<file path="config.mk">
export PLATFORM = ihp-sg13g2
export DESIGN_NAME = rr_reg_arbiter
export DESIGN_NICKNAME = d
export VERILOG_FILES = /design/src/rtl/rr_reg_arbiter.sv
export SDC_FILE = /design/constraint.sdc
export NUM_CORES = 1
export LEC_CHECK = 0
export ABC_AREA = 0
export BUFFER_PORTS_ARGS = -buffer_cell sg13g2_buf_1
export CAP_MARGIN = 40
export CORE_AREA = 18 18 81 84
export CTS_CLUSTER_SIZE = 6
export DETAILED_ROUTE_END_ITERATION = 7
export DIE_AREA = 0 0 99 102
export HOLD_SLACK_MARGIN = 0.12
export PLACE_DENSITY_LB_ADDON = 0.2
export SLEW_MARGIN = 20
export SYNTH_ARGS = -nofsm -noshare
export SYNTH_HDL_FRONTEND = slang
export SYNTH_SLANG_ARGS = --single-unit
export TNS_END_PERCENT = 100
</file>
<file path="constraint.sdc">
create_clock -name clk -period 2.1 [get_ports clk]
set_input_delay 0.105 -clock clk [delete_from_list [all_inputs] [get_ports clk]]
set_output_delay 0.105 -clock clk [all_outputs]
set_load 0.005 [all_outputs]
</file>
<file path="src/rtl/rr_reg_arbiter.sv">
// -----------------------------------------------------------------------------
// rr_reg_arbiter
//
// Round-robin arbiter that lets NUM_REQ requesters share one registered
// holding stage. Each cycle at most one requester is granted. Its word is
// captured into the holding register, which drives a valid/ready output port.
// A drain and a fill can happen on the same edge, so the stage sustains one
// word per cycle.
//
// Ports
//   clk        rising-edge clock
//   reset      synchronous, active-low reset
//   req_valid  per-requester valid, bit i = requester i
//   req_data   packed requester data, requester i at [i*DATA_W +: DATA_W]
//   req_ready  one-hot-or-zero grant back to the requesters
//   out_valid  holding register contains a word
//   out_data   holding register contents
//   out_src    index of the requester that supplied out_data
//   out_ready  downstream accepts the held word
// -----------------------------------------------------------------------------
module rr_reg_arbiter #(
   parameter  int NUM_REQ = 4,
   parameter  int DATA_W  = 8,
   localparam int SRC_W   = $clog2(NUM_REQ)
) (
   input  logic                      clk,
   input  logic                      reset,
   input  logic [NUM_REQ-1:0]        req_valid,
   input  logic [NUM_REQ*DATA_W-1:0] req_data,
   output logic [NUM_REQ-1:0]        req_ready,
   output logic                      out_valid,
   output logic [DATA_W-1:0]         out_data,
   output logic [SRC_W-1:0]          out_src,
   input  logic                      out_ready
);

   localparam int unsigned NR = NUM_REQ;

   logic              out_valid_q, out_valid_d;
   logic [DATA_W-1:0] out_data_q,  out_data_d;
   logic [SRC_W-1:0]  out_src_q,   out_src_d;
   logic [SRC_W-1:0]  last_grant_q, last_grant_d;

   logic              can_accept;
   logic              found;
   logic [SRC_W-1:0]  winner;
   logic [DATA_W-1:0] win_data;
   logic              fill;
   logic              drain;

   assign can_accept = !out_valid_q || out_ready;

   // Search starts one past the last granted index and wraps upward, so
   // the previous winner is considered last.
   always_comb begin
      int unsigned      cand;
      logic [SRC_W-1:0] sel;
      found  = 1'b0;
      winner = '0;
      cand   = 0;
      sel    = '0;
      for (int unsigned k = 1; k <= NR; k++) begin
         cand = (32'(last_grant_q) + k) % NR;
         sel  = SRC_W'(cand);
         if (!found && req_valid[sel]) begin
            found  = 1'b1;
            winner = sel;
         end
      end
   end

   always_comb begin
      win_data = '0;
      for (int unsigned i = 0; i < NR; i++) begin
         if (winner == SRC_W'(i)) begin
            win_data = req_data[i*DATA_W +: DATA_W];
         end
      end
   end

   // Grant is suppressed while reset is held so nothing is handed out on
   // an edge that will discard it.
   assign fill  = found && can_accept && reset;
   assign drain = out_valid_q && out_ready;

   always_comb begin
      req_ready = '0;
      if (fill) begin
         req_ready[winner] = 1'b1;
      end
   end

   always_comb begin
      out_valid_d  = out_valid_q;
      out_data_d   = out_data_q;
      out_src_d    = out_src_q;
      last_grant_d = last_grant_q;
      if (fill) begin
         out_valid_d  = 1'b1;
         out_data_d   = win_data;
         out_src_d    = winner;
         last_grant_d = winner;
      end else if (drain) begin
         out_valid_d  = 1'b0;
      end
   end

   always_ff @(posedge clk) begin
      if (!reset) begin
         out_valid_q  <= 1'b0;
         out_data_q   <= '0;
         out_src_q    <= '0;
         last_grant_q <= SRC_W'(NUM_REQ - 1);
      end else begin
         out_valid_q  <= out_valid_d;
         out_data_q   <= out_data_d;
         out_src_q    <= out_src_d;
         last_grant_q <= last_grant_d;
      end
   end

   assign out_valid = out_valid_q;
   assign out_data  = out_data_q;
   assign out_src   = out_src_q;

endmodule

</file>
==> key figures, run 1 <==
CTS
  – CTS tree: done
  – CTS buffer count: 3
  – H-tree depth: 1
  – Post-CTS Setup Repair Bufs: 0
  – Resized Gates After CTS: 0
  – Root buffer cell: buf_2
  – CTS clock-pin slew for the worst setup and hold paths: 0.07 ns
  – Hold Buf Count CTS: 0
  – CTS sink cnt: 13
  – Clock Latency Late Sink: 0.18 ns
  – CTS max path bufs: 2

Drt
  – Final wirelength: 3603 microns
  – TritonRoute pass-1 iters: 4
  – Via count: 811
  – Avg WL per Cell: 21.84 microns
  – Detailed-route DRC error count: 0
  – Routed Antenna Nets: 0
  – Vias per cell: 4.915
  – Drt first-iter violations: 24

Worst hold path
  – Hold path start: reset
  – WHS Path Cells: 2
  – Hold EP: last_grant_q[0]
  – HP Class: primary input to flop

Logic synthesis
  – Yosys top cell by area: dfrbpq_1
  – Yosys cell types: 20
  – Cell area after synthesis: 0.001511 sq mm
  – Ys Warns: 1
  – Seq/Total Area, Yosys: 42.15%
  – Avg Inst Size Synth: 16.25 sq um
  – Synth Instances: 93
  – Register bit total from synthesis: 13
  – Share of the synthesized area in the top cell type: 42.15%
  – Top post-synthesis cells by area: dfrbpq_1 42%, mux2_1 19%, nand2_1 8.2%

Placed design
  – Cell count after placement: 161
  – Setup WS pre-CTS: 0.6117 ns
  – IO Port Bufs: 53
  – GP Congestion: 0.5475
  – DP Area: 0.001996 sq mm
  – Placed wire-length estimate: 3127 microns

Global route
  – Number of global-route vias before repair: 861
  – First-pass GRT wire length: 5587 microns
  – Gr usage total: 5.152%
  – Gr ovfl total: 0
  – Antenna violations before repair: 0
  – Largest net degree at the start of global routing: 9

Cells and area
  – Commonest non-fill, non-tap cell in the layout: buf_1
  – Area occupied by registers: 636.9 sq um
  – Fillers: 257
  – Layout cell share with drive strength beyond 1: 4.242%
  – Nets: 205
  – Commonest non-fill, non-tap cells in the layout: 58 x buf_1, 17 x nand2_1, 16 x mux2_1
  – Footprint of the multi-input gates: 838.3 sq um
  – Core Util, Final: 50.59%
  – Final Non-Filler Cells: 165
  – Area growth, synth to finish: 34.21%
  – Ant diodes: 0
  – Design Area, Final: 0.002029 sq mm

Setup path
  – CP endpoint kind: output pin
  – Reg-to-Reg Start: last_grant_q[0]
  – Largest fanout on the critical path: 8
  – Crit start category: flop
  – Worst setup path class: flop to output pin
  – R2R setup slack: 0.65 ns
  – R2R Path End: out_data[2]
  – Worst path required time: 2.00 ns
  – Crit path arrival time: 1.44 ns
  – Worst R2R Path Depth: 8

Power
  – Design Power: 0.5937 mW
  – Power per standard cell area: 292.7 mW/mm^2
  – Worst VDD drop: 2776 uV
  – Lkg Pwr: 130.0 nW

Floorplan
  – Die area: 0.01010 sq mm
  – Die height: 102 microns
  – Row count: 17
  – Die W: 99 microns
  – Ports: 54
  – Core box area: 0.004010 sq mm
  – Initial Util: 37.69%
  – Tap cells: 0

Timing
  – Final setup fails: 0
  – Min Tclk post-route: 1.543 ns
  – FMAX: 648.0 MHz
  – Max_slew headroom: 83.65%
  – Fin Hold WS: 0.1329 ns
  – Final Slew Violations: 0
  – Final hold vios: 0
  – Unrepaired setup endpoints after global routing: false
  – Slew of the pin with the lowest slew margin: 0.4099 ns
  – Setup ws final: 0.5569 ns
  – Worst Skew: 0.007935 ns
  – Final TNS setup: 0 ns
  – Pins over their fanout limit: 0
  – Period utilisation layout: 73.48%

Status
  – Status: finished clean

Run
  – Max cap viols: 0
worst max-delay path: stages (launching register included):
cell	delay, ns
dfrbpq_1	0.22
nand2b_1	0.09
a21o_1	0.11
nand3_1	0.35
buf_1	0.23
buf_1	0.13
and2_1	0.08
buf_1	0.07
registers in the layout, summed over array words and instances (netlist names):
| register | flops |
|---|---|
| out_valid | 1 |
| last_grant_q | 2 |
| out_src | 2 |
| out_data | 8 |
how the worst max path moves through the flow:
stage	startpoint	endpoint	slack (ns)	cells past startpoint
after floorplan	out_valid	out_data[2]	1.09	6
after global placement	req_valid[3]	out_data[2]	0.70	9
after detailed placement	req_valid[3]	out_data[2]	0.61	9
after CTS	last_grant_q[0]	req_ready[3]	0.52	7
after global routing	last_grant_q[0]	req_ready[2]	0.40	7
final	last_grant_q[0]	req_ready[3]	0.56	7
kinds of logic (layout without fill, tap and decap cells):
group | Yosys count | after routing | synth area share, %
muxes | 16 | 16 | 19.21
other | 1 | 13 | 0.4803
and+or+nand+nor | 44 | 44 | 25.46
DFF | 13 | 13 | 42.15
buffers and inverters | 3 | 63 | 1.921
AOI/OAI and AO/OA | 16 | 16 | 10.79
synth_stat cells (all sizes together):
cell    count
nand2      18
mux2       16
dfrbpq     13
a22oi       8
nor2        8
nand2b      5
nor2b       5
o21ai       5
a21oi       2
and2        2
buf         2
nand3       2
nor3        2
nor4        2
a21o        1
inv         1
tiehi       1
cell type report:
cell class,instances,area share (%)
Multi-Input combinational cell,76,41.32
Sequential cell,13,31.40
Tie cell,13,4.651
Timing Repair Buffer,58,20.75
Clock buffer,3,1.342
Clock inverter,1,0.2683
Inverter,1,0.2683
power breakdown:
| group | switching, mW | internal, mW |
|---|---|---|
| Combinational | 0.0639 | 0.0712 |
| Clock | 0.0532 | 0.0303 |
| Sequential | 0.00956 | 0.365 |
| Total | 0.127 | 0.467 |
layer usage:
metal	vias to the layer above	global-route usage (%)	wire (microns)
Metal5	-	0	0
Metal4	0	0	15
Metal3	4	7.172	1419
Metal2	340	14.15	2168
Metal1	467	-	-
Note: power is estimated with default switching activity, not from simulation.
==> run 2: changes to the inputs <==
Clock period 2.1 ns to 1.3 ns, I/O delays scaled along.
==> run 2 against run 1 <==
Compared with the run above: final cell count is 5.5% higher; non-clock buffer count grew 9; critical path depth stayed put; total power is 67% higher; clock skew shrank 0.0042 ns; worst setup slack worse by 0.44 ns; die area is the same; core utilization is 2.9 points higher; combinational power rose by 84%; register-to-register slack worse by 0.53 ns; first-iteration DRC count grew 88%; worst hold slack improved by 0.017 ns; critical path type unchanged; highest routed layer unchanged.
==> key figures, run 2 (synthesis results as in run 1) <==
Power
  – Design Power: 0.9908 mW (was 0.5937 mW)
  – Seq pwr share: 61.3% (was 63.2%)
  – Lkg Pwr: 124.1 nW (was 130.0 nW)
  – Power per standard cell area: 461.6 mW/mm^2 (was 292.7 mW/mm^2)
  – Clk pwr share: 13.5% (was 14.1%)
  – Psw: 0.2130 mW (was 0.1267 mW)
  – Internal power: 0.7777 mW (was 0.4669 mW)
  – Switching part of the total: 21.49% (was 21.34%)
  – Combinational power share: 25.1% (was 22.8%)
  – Worst VDD drop: 4390 uV (was 2776 uV)

Global route
  – Grt Metal4 use: 0% (unchanged)
  – GRT Max-Usage Layer: Metal2 (unchanged)
  – Largest net degree at the start of global routing: 9 (unchanged)
  – Number of global-route vias before repair: 902 (was 861)
  – Routing usage on Metal3: 7.321% (was 7.172%)
  – Gr usage total: 5.288% (was 5.152%)
  – Metal2 Use GR: 14.57% (was 14.15%)
  – Gr ovfl total: 0 (unchanged)
  – Antenna violations before repair: 0 (unchanged)
  – First-pass GRT wire length: 5817 microns (was 5587 microns)

Cells and area
  – Number of flip-flops in the largest register: 8 (unchanged)
  – Ant diodes: 0 (unchanged)
  – Area growth, synth to finish: 42.02% (was 34.21%)
  – Fillers: 242 (was 257)
  – Commonest non-fill, non-tap cell in the layout: buf_1 (unchanged)
  – Nets: 214 (was 205)
  – Commonest non-fill, non-tap cells in the layout: 60 x buf_1, 17 x nand2_1, 16 x mux2_1 (was 58 x buf_1, 17 x nand2_1, 16 x mux2_1)
  – Core Util, Final: 53.53% (was 50.59%)
  – Layout cell share with drive strength beyond 1: 8.046% (was 4.242%)

Drt
  – Detailed-route DRC error count: 0 (unchanged)
  – Drt first-iter violations: 45 (was 24)
  – Vias per cell: 5.006 (was 4.915)
  – Via count: 871 (was 811)
  – Metal3 wire len: 1479 microns (was 1419 microns)
  – DRT Metal2 WL: 2201 microns (was 2168 microns)
  – Avg WL per Cell: 21.56 microns (was 21.84 microns)
  – Routed Antenna Nets: 0 (unchanged)
  – Metal4 wire len: 70 microns (was 15 microns)
  – TritonRoute pass-1 iters: 4 (unchanged)
  – Final wirelength: 3751 microns (was 3603 microns)

Setup path
  – CP startpoint: out_valid (was last_grant_q[0])
  – Crit start category: flop (unchanged)
  – Cell chain of the critical path: nand2b_1, nor2b_2, nand2_2, nor4_2, buf_2, nor2b_1, buf_1 (was nand2b_1, a21o_1, nand3_1, buf_1, buf_1, and2_1, buf_1)
  – Worst setup path class: flop to output pin (unchanged)
  – Crit path arrival time: 1.12 ns (was 1.44 ns)
  – Critical Path End: req_ready[2] (was req_ready[3])
  – Worst R2R Path Depth: 8 (unchanged)
  – Reg-to-Reg Start: last_grant_q[0] (unchanged)
  – Worst path required time: 1.24 ns (was 2.00 ns)
  – Worst path slowest cell: dfrbpq_1 (was nand3_1)
  – R2R setup slack: 0.12 ns (was 0.65 ns)
  – Largest fanout on the critical path: 7 (was 8)
  – CP endpoint kind: output pin (unchanged)
  – Slowest cell delay on critical path: 0.19 ns (was 0.35 ns)
  – R2R Path End: out_data[7] (was out_data[2])

Worst hold path
  – HP Class: primary input to flop (unchanged)

Timing
  – Max_slew headroom: 90.60% (was 83.65%)
  – Pins over their fanout limit: 0 (unchanged)
  – Worst Skew: 0.003751 ns (was 0.007935 ns)
  – Final TNS setup: 0 ns (unchanged)
  – Fin Hold WS: 0.1502 ns (was 0.1329 ns)
  – Slew of the pin with the lowest slew margin: 0.2356 ns (was 0.4099 ns)
  – Final setup fails: 0 (unchanged)
  – Period utilisation layout: 91.26%
  – Final hold vios: 0 (unchanged)
  – Min Tclk post-route: 1.186 ns
  – FMAX: 842.9 MHz
  – Setup ws final: 0.1136 ns (was 0.5569 ns)
  – Unrepaired setup endpoints after global routing: true (was false)
  – Final Slew Violations: 0 (unchanged)

Placed design
  – Placed wire-length estimate: 3210 microns (was 3127 microns)
  – GP Congestion: 0.5335 (was 0.5475)
  – Setup WS pre-CTS: 0.07377 ns (was 0.6117 ns)
  – IO Port Bufs: 53 (unchanged)

Floorplan
  – Die area: 0.01010 sq mm (unchanged)
  – Ports: 54 (unchanged)
  – Die height: 102 microns (unchanged)
  – Initial Util: 37.69% (unchanged)
  – Core box area: 0.004010 sq mm (unchanged)
  – Tap cells: 0 (unchanged)
  – Die W: 99 microns (unchanged)
  – Row count: 17 (unchanged)

CTS
  – Root buffer cell: buf_2 (unchanged)
  – H-tree depth: 1 (unchanged)
  – CTS sink cnt: 13 (unchanged)
  – CTS clock-pin slew for the worst setup and hold paths: 0.08 ns (was 0.07 ns)
  – CTS max path bufs: 2 (unchanged)
  – CTS tree: done (unchanged)
  – Clock Latency Late Sink: 0.17 ns (was 0.18 ns)
  – CTS buffer count: 3 (unchanged)

Run
  – Max cap viols: 0 (unchanged)

Status
  – Status: finished clean (unchanged)
-- run 2: what timing repair did --
| action | CTS | global route |
|---|---|---|
| resized for setup | 2 | 5 |
| setup buffers | 0 | 4 |
| hold buffers | 2 | 0 |
| setup endpoints to repair | 2 | 5 |
| hold endpoints to repair | 4 | 0 |
-- run 2: cell type report --
cell class / count / area, sq um / area share, %
multi-input cells: 76 / 841.9 / 39.22
flip-flops and latches: 13 / 638.7 / 29.75
repair buffers: 67 / 533.4 / 24.85
tie cells: 13 / 94.35 / 4.396
clock buffers: 3 / 27.22 / 1.268
clock inverters: 1 / 5.443 / 0.2536
inverters: 1 / 5.443 / 0.2536
-- run 2: how the worst min path moves through the flow --
stage                     start               to  slack (ns)  cells past startpoint
detailed placement        reset  last_grant_q[0]        0.27                      2
global route        req_data[5]      out_data[5]        0.14                      4
finish              req_data[4]      out_data[4]        0.15                      4
global placement          reset  last_grant_q[0]        0.27                      2
floorplan                 reset  last_grant_q[0]        0.13                      1
CTS                 req_data[8]      out_data[0]        0.14                      4
-- run 2: per-layer routing --
metal	vias up	part of all wire (%)
Metal1	484	-
Metal2	369	59
Metal3	18	39
Metal4	0	1.9
Metal5	-	0
-- run 2: power groups by stage --
stage / Combinational (mW) / Clock (mW) / Sequential, mW
after CTS: 0.232 / 0.141 / 0.606
after global routing: 0.275 / 0.158 / 0.610
after floorplan: 0.139 / 0 / 0.617
after detailed placement: 0.226 / 0 / 0.618
after global placement: 0.219 / 0 / 0.617
final: 0.249 / 0.134 / 0.607
-- run 2: per-stage QoR --
step           std cells  area, sq um
6_report             174         2146
5_1_grt              174         2146
4_1_cts              170         2088
3_5_place_dp         164         2019
3_3_place_gp         164         2019
2_1_floorplan        105         1598
-- run 2: worst max-delay path, delay by kind of cell (launching register included) --
| family | cells | cell delay [ns] |
|---|---|---|
| flops | 1 | 0.19 |
| simple gates | 5 | 0.52 |
| buf+inv | 2 | 0.24 |
==> run 3: changes to the inputs <==
Settings changed: ABC_AREA 0 to 1, CORE_AREA 18 18 81 84 to default, CORE_UTILIZATION from default to 45, CTS_CLUSTER_SIZE 6 to 7, DIE_AREA 0 0 99 102 to default, TNS_END_PERCENT 100 to default.
==> run 3 against run 2 <==
Compared with the run above: the run now ends with setup timing unresolved; die area up 8.3%; global-route usage up 1.9 points; sequential share of layout area down 9.0 points; core utilization up 12 points; synthesized area up 44%; cell area up 44%; worst hold slack worse by 0.0029 ns; synthesized cell count up 95%.
==> key figures, run 3 <==
Status
  – Status: finished with violations (was finished clean)
  – Violated checks: setup timing

CTS
  – CTS tree: done (unchanged)
  – CTS sink cnt: 13 (unchanged)
  – Clock Latency Late Sink: 0.18 ns (was 0.17 ns)
  – H-tree depth: 1 (unchanged)
  – CTS max path bufs: 2 (unchanged)
  – CTS clock-pin slew for the worst setup and hold paths: 0.08 ns (about the same)
  – CTS buffer count: 3 (unchanged)
  – Root buffer cell: buf_2 (unchanged)

Drt
  – Avg WL per Cell: 19.35 microns (was 21.56 microns)
  – Drt first-iter violations: 89 (was 45)
  – Detailed-route DRC error count: 0 (unchanged)
  – Routed Antenna Nets: 0 (unchanged)
  – Vias per cell: 5.155 (was 5.006)
  – Final wirelength: 5477 microns (was 3751 microns)
  – Via count: 1459 (was 871)
  – TritonRoute pass-1 iters: 4 (unchanged)

Timing
  – Final TNS setup: -1.042 ns (was 0 ns)
  – Worst Skew: 0.006939 ns (was 0.003751 ns)
  – Period utilisation layout: 108.8% (was 91.26%)
  – Max_slew headroom: 93.34% (was 90.60%)
  – Pins over their fanout limit: 0 (unchanged)
  – Unrepaired setup endpoints after global routing: true (unchanged)
  – Slew of the pin with the lowest slew margin: 0.1670 ns (was 0.2356 ns)
  – Fin Hold WS: 0.1473 ns (was 0.1502 ns)
  – Setup ws final: -0.1144 ns (was 0.1136 ns)
  – Final setup fails: 13 (was 0)
  – Final Slew Violations: 0 (unchanged)
  – FMAX: 707.0 MHz (was 842.9 MHz)
  – Min Tclk post-route: 1.414 ns (was 1.186 ns)
  – Final hold vios: 0 (unchanged)

Logic synthesis
  – Top cells by count, synth: 51 x nand2_1, 39 x nand3_1, 15 x nor2_1 (was 17 x nand2_1, 16 x mux2_1, 13 x dfrbpq_1)
  – Ys Warns: 1 (unchanged)
  – Register bit total from synthesis: 13 (unchanged)
  – Compound-cell area share of the yosys netlist: 9.583% (was 10.79%)
  – Avg Inst Size Synth: 12.03 sq um (was 16.25 sq um)
  – Share of the synthesized area in the top cell type: 29.25% (was 42.15%)
  – XOR/XNOR Fraction of Synth Area: 1.333% (was 0%)
  – Largest family of logic cells by synthesized area: simple AND/OR/NAND/NOR gates (unchanged)
  – Cell area after synthesis: 0.002177 sq mm (was 0.001511 sq mm)
  – Yosys top cell by area: dfrbpq_1 (unchanged)
  – Top post-synthesis cells by area: dfrbpq_1 29%, nand2_1 17%, nand3_1 16% (was dfrbpq_1 42%, mux2_1 19%, nand2_1 8.2%)
  – Yosys cell types: 23 (was 20)
  – Main flop type after synthesis: dfrbpq_1 (unchanged)
  – Synth Instances: 181 (was 93)
  – Top-count cell post-synth: nand2_1 (unchanged)
  – Multiplexer share of the synthesized area: 0% (was 19.21%)
  – Seq/Total Area, Yosys: 29.25% (was 42.15%)
  – Area share of and/or/nand/nor cells after synthesis: 48.58% (was 25.46%)

Cells and area
  – Ant diodes: 0 (unchanged)
  – Fillers: 270 (was 242)
  – Nets: 323 (was 214)
  – Commonest non-fill, non-tap cells in the layout: 71 x buf_1, 39 x nand3_1, 37 x nand2_1 (was 60 x buf_1, 17 x nand2_1, 16 x mux2_1)
  – Area growth, synth to finish: 41.58% (was 42.02%)
  – Commonest non-fill, non-tap cell in the layout: buf_1 (unchanged)
  – Layout cell share with drive strength beyond 1: 25.80% (was 8.046%)
  – Number of flip-flops in the largest register: 8 (unchanged)
  – Core Util, Final: 65.55% (was 53.53%)

Setup path
  – Worst R2R Path Depth: 17 (was 8)
  – Crit path arrival time: 1.35 ns (was 1.12 ns)
  – Worst setup path class: flop to output pin (unchanged)
  – CP endpoint kind: output pin (unchanged)
  – Worst path required time: 1.24 ns (about the same)
  – Crit start category: flop (unchanged)
  – Largest fanout on the critical path: 8 (was 7)

Floorplan
  – Initial Util: 46.30% (was 37.69%)
  – Die height: 104.6 microns (was 102 microns)
  – Ports: 54 (unchanged)
  – Die W: 104.6 microns (was 99 microns)
  – Tap cells: 0 (unchanged)
  – Row count: 18 (was 17)
  – Core box area: 0.004703 sq mm (was 0.004010 sq mm)
  – Die area: 0.01093 sq mm (was 0.01010 sq mm)

Placed design
  – Placed wire-length estimate: 4412 microns (was 3210 microns)
  – GP Congestion: 0.6003 (was 0.5335)
  – IO Port Bufs: 53 (unchanged)

Worst hold path
  – WHS Path Cells: 3 (was 4)
  – HP Class: primary input to flop (unchanged)

Global route
  – Gr usage total: 7.213% (was 5.288%)
  – Number of global-route vias before repair: 1467 (was 902)
  – Gr ovfl total: 0 (unchanged)
  – Antenna violations before repair: 0 (unchanged)
  – First-pass GRT wire length: 8762 microns (was 5817 microns)
  – Largest net degree at the start of global routing: 9 (unchanged)

Run
  – Max cap viols: 0 (unchanged)
## run 3: cell count changes after synthesis, sizes merged, moves of 4 or more
cell    change
a21oi       +9
a22oi       -8
buf         +7
inv        +11
mux2       -16
nand2      +40
nand2b      -4
nand3      +37
nor2       +10
o21ai       +4
## run 3: metal layers
metal	part of all wire [%]	global-route usage [%]	vias to the layer above	routed length, microns
Metal3	44	11.14	33	2412
Metal1	-	-	793	-
Metal2	54	18.68	633	2940
Metal5	0	0	-	0
Metal4	2.3	0	0	124
## run 3: through the flow
stage,instances,setup slack [ns],instance area [sq um]
5_1_grt,283,-0.2285,3083
4_1_cts,279,-0.03732,2988
2_1_floorplan,193,0.03279,2264
3_3_place_gp,265,-0.04978,2767
6_report,283,-0.1144,3083
3_5_place_dp,265,-0.06313,2767
## run 3: cells by family after synthesis
kind of cell,count (synthesis)
and+or+nand+nor,124
DFF,13
buffers and inverters,21
other,1
xor gates and xnor gates,2
AOI/OAI and AO/OA,20
## run 3: path summary, 6_finish.rpt
path                                 startpoint            to  slack (ns)
worst max-delay path            last_grant_q[0]  req_ready[0]       -0.11
worst min register to register       out_src[0]    out_src[0]        0.31
worst max register to register  last_grant_q[0]   out_data[5]       -0.11
worst min-delay path                      reset   out_data[3]        0.15
## run 3: repair_timing
action / CTS / global route
resized for setup: 25 / 16
endpoints found under the setup margin: 14 / 16
pin swaps: 8 / 11
hold endpoints to repair: 1 / 0
gates cloned: 0 / 0
setup buffers: 9 / 6
hold buffers: 1 / 0
## run 3: layout make-up
cell class / count / area, sq um / share of cell area, %
inverter: 12 / 79.83 / 2.590
multi-input combinational: 146 / 1379 / 44.73
sequential: 13 / 638.7 / 20.72
timing repair buffer: 95 / 858.2 / 27.84
clock buffer: 3 / 27.22 / 0.8829
clock inverter: 1 / 5.443 / 0.1766
tie: 13 / 94.35 / 3.061
## run 3: critical path, stage by stage, from the launching register on
cell,delay [ns]
dfrbpq_2,0.22
buf_4,0.12
nand2_1,0.06
nand2_2,0.07
nor2_2,0.05
buf_1,0.07
buf_1,0.06
nand3_1,0.04
nand3_1,0.12
buf_2,0.16
nor3_1,0.11
buf_1,0.10
Power of run 3 is not shown: default switching activity piles up to over one toggle a cycle in this logic, so the estimate is an artifact.
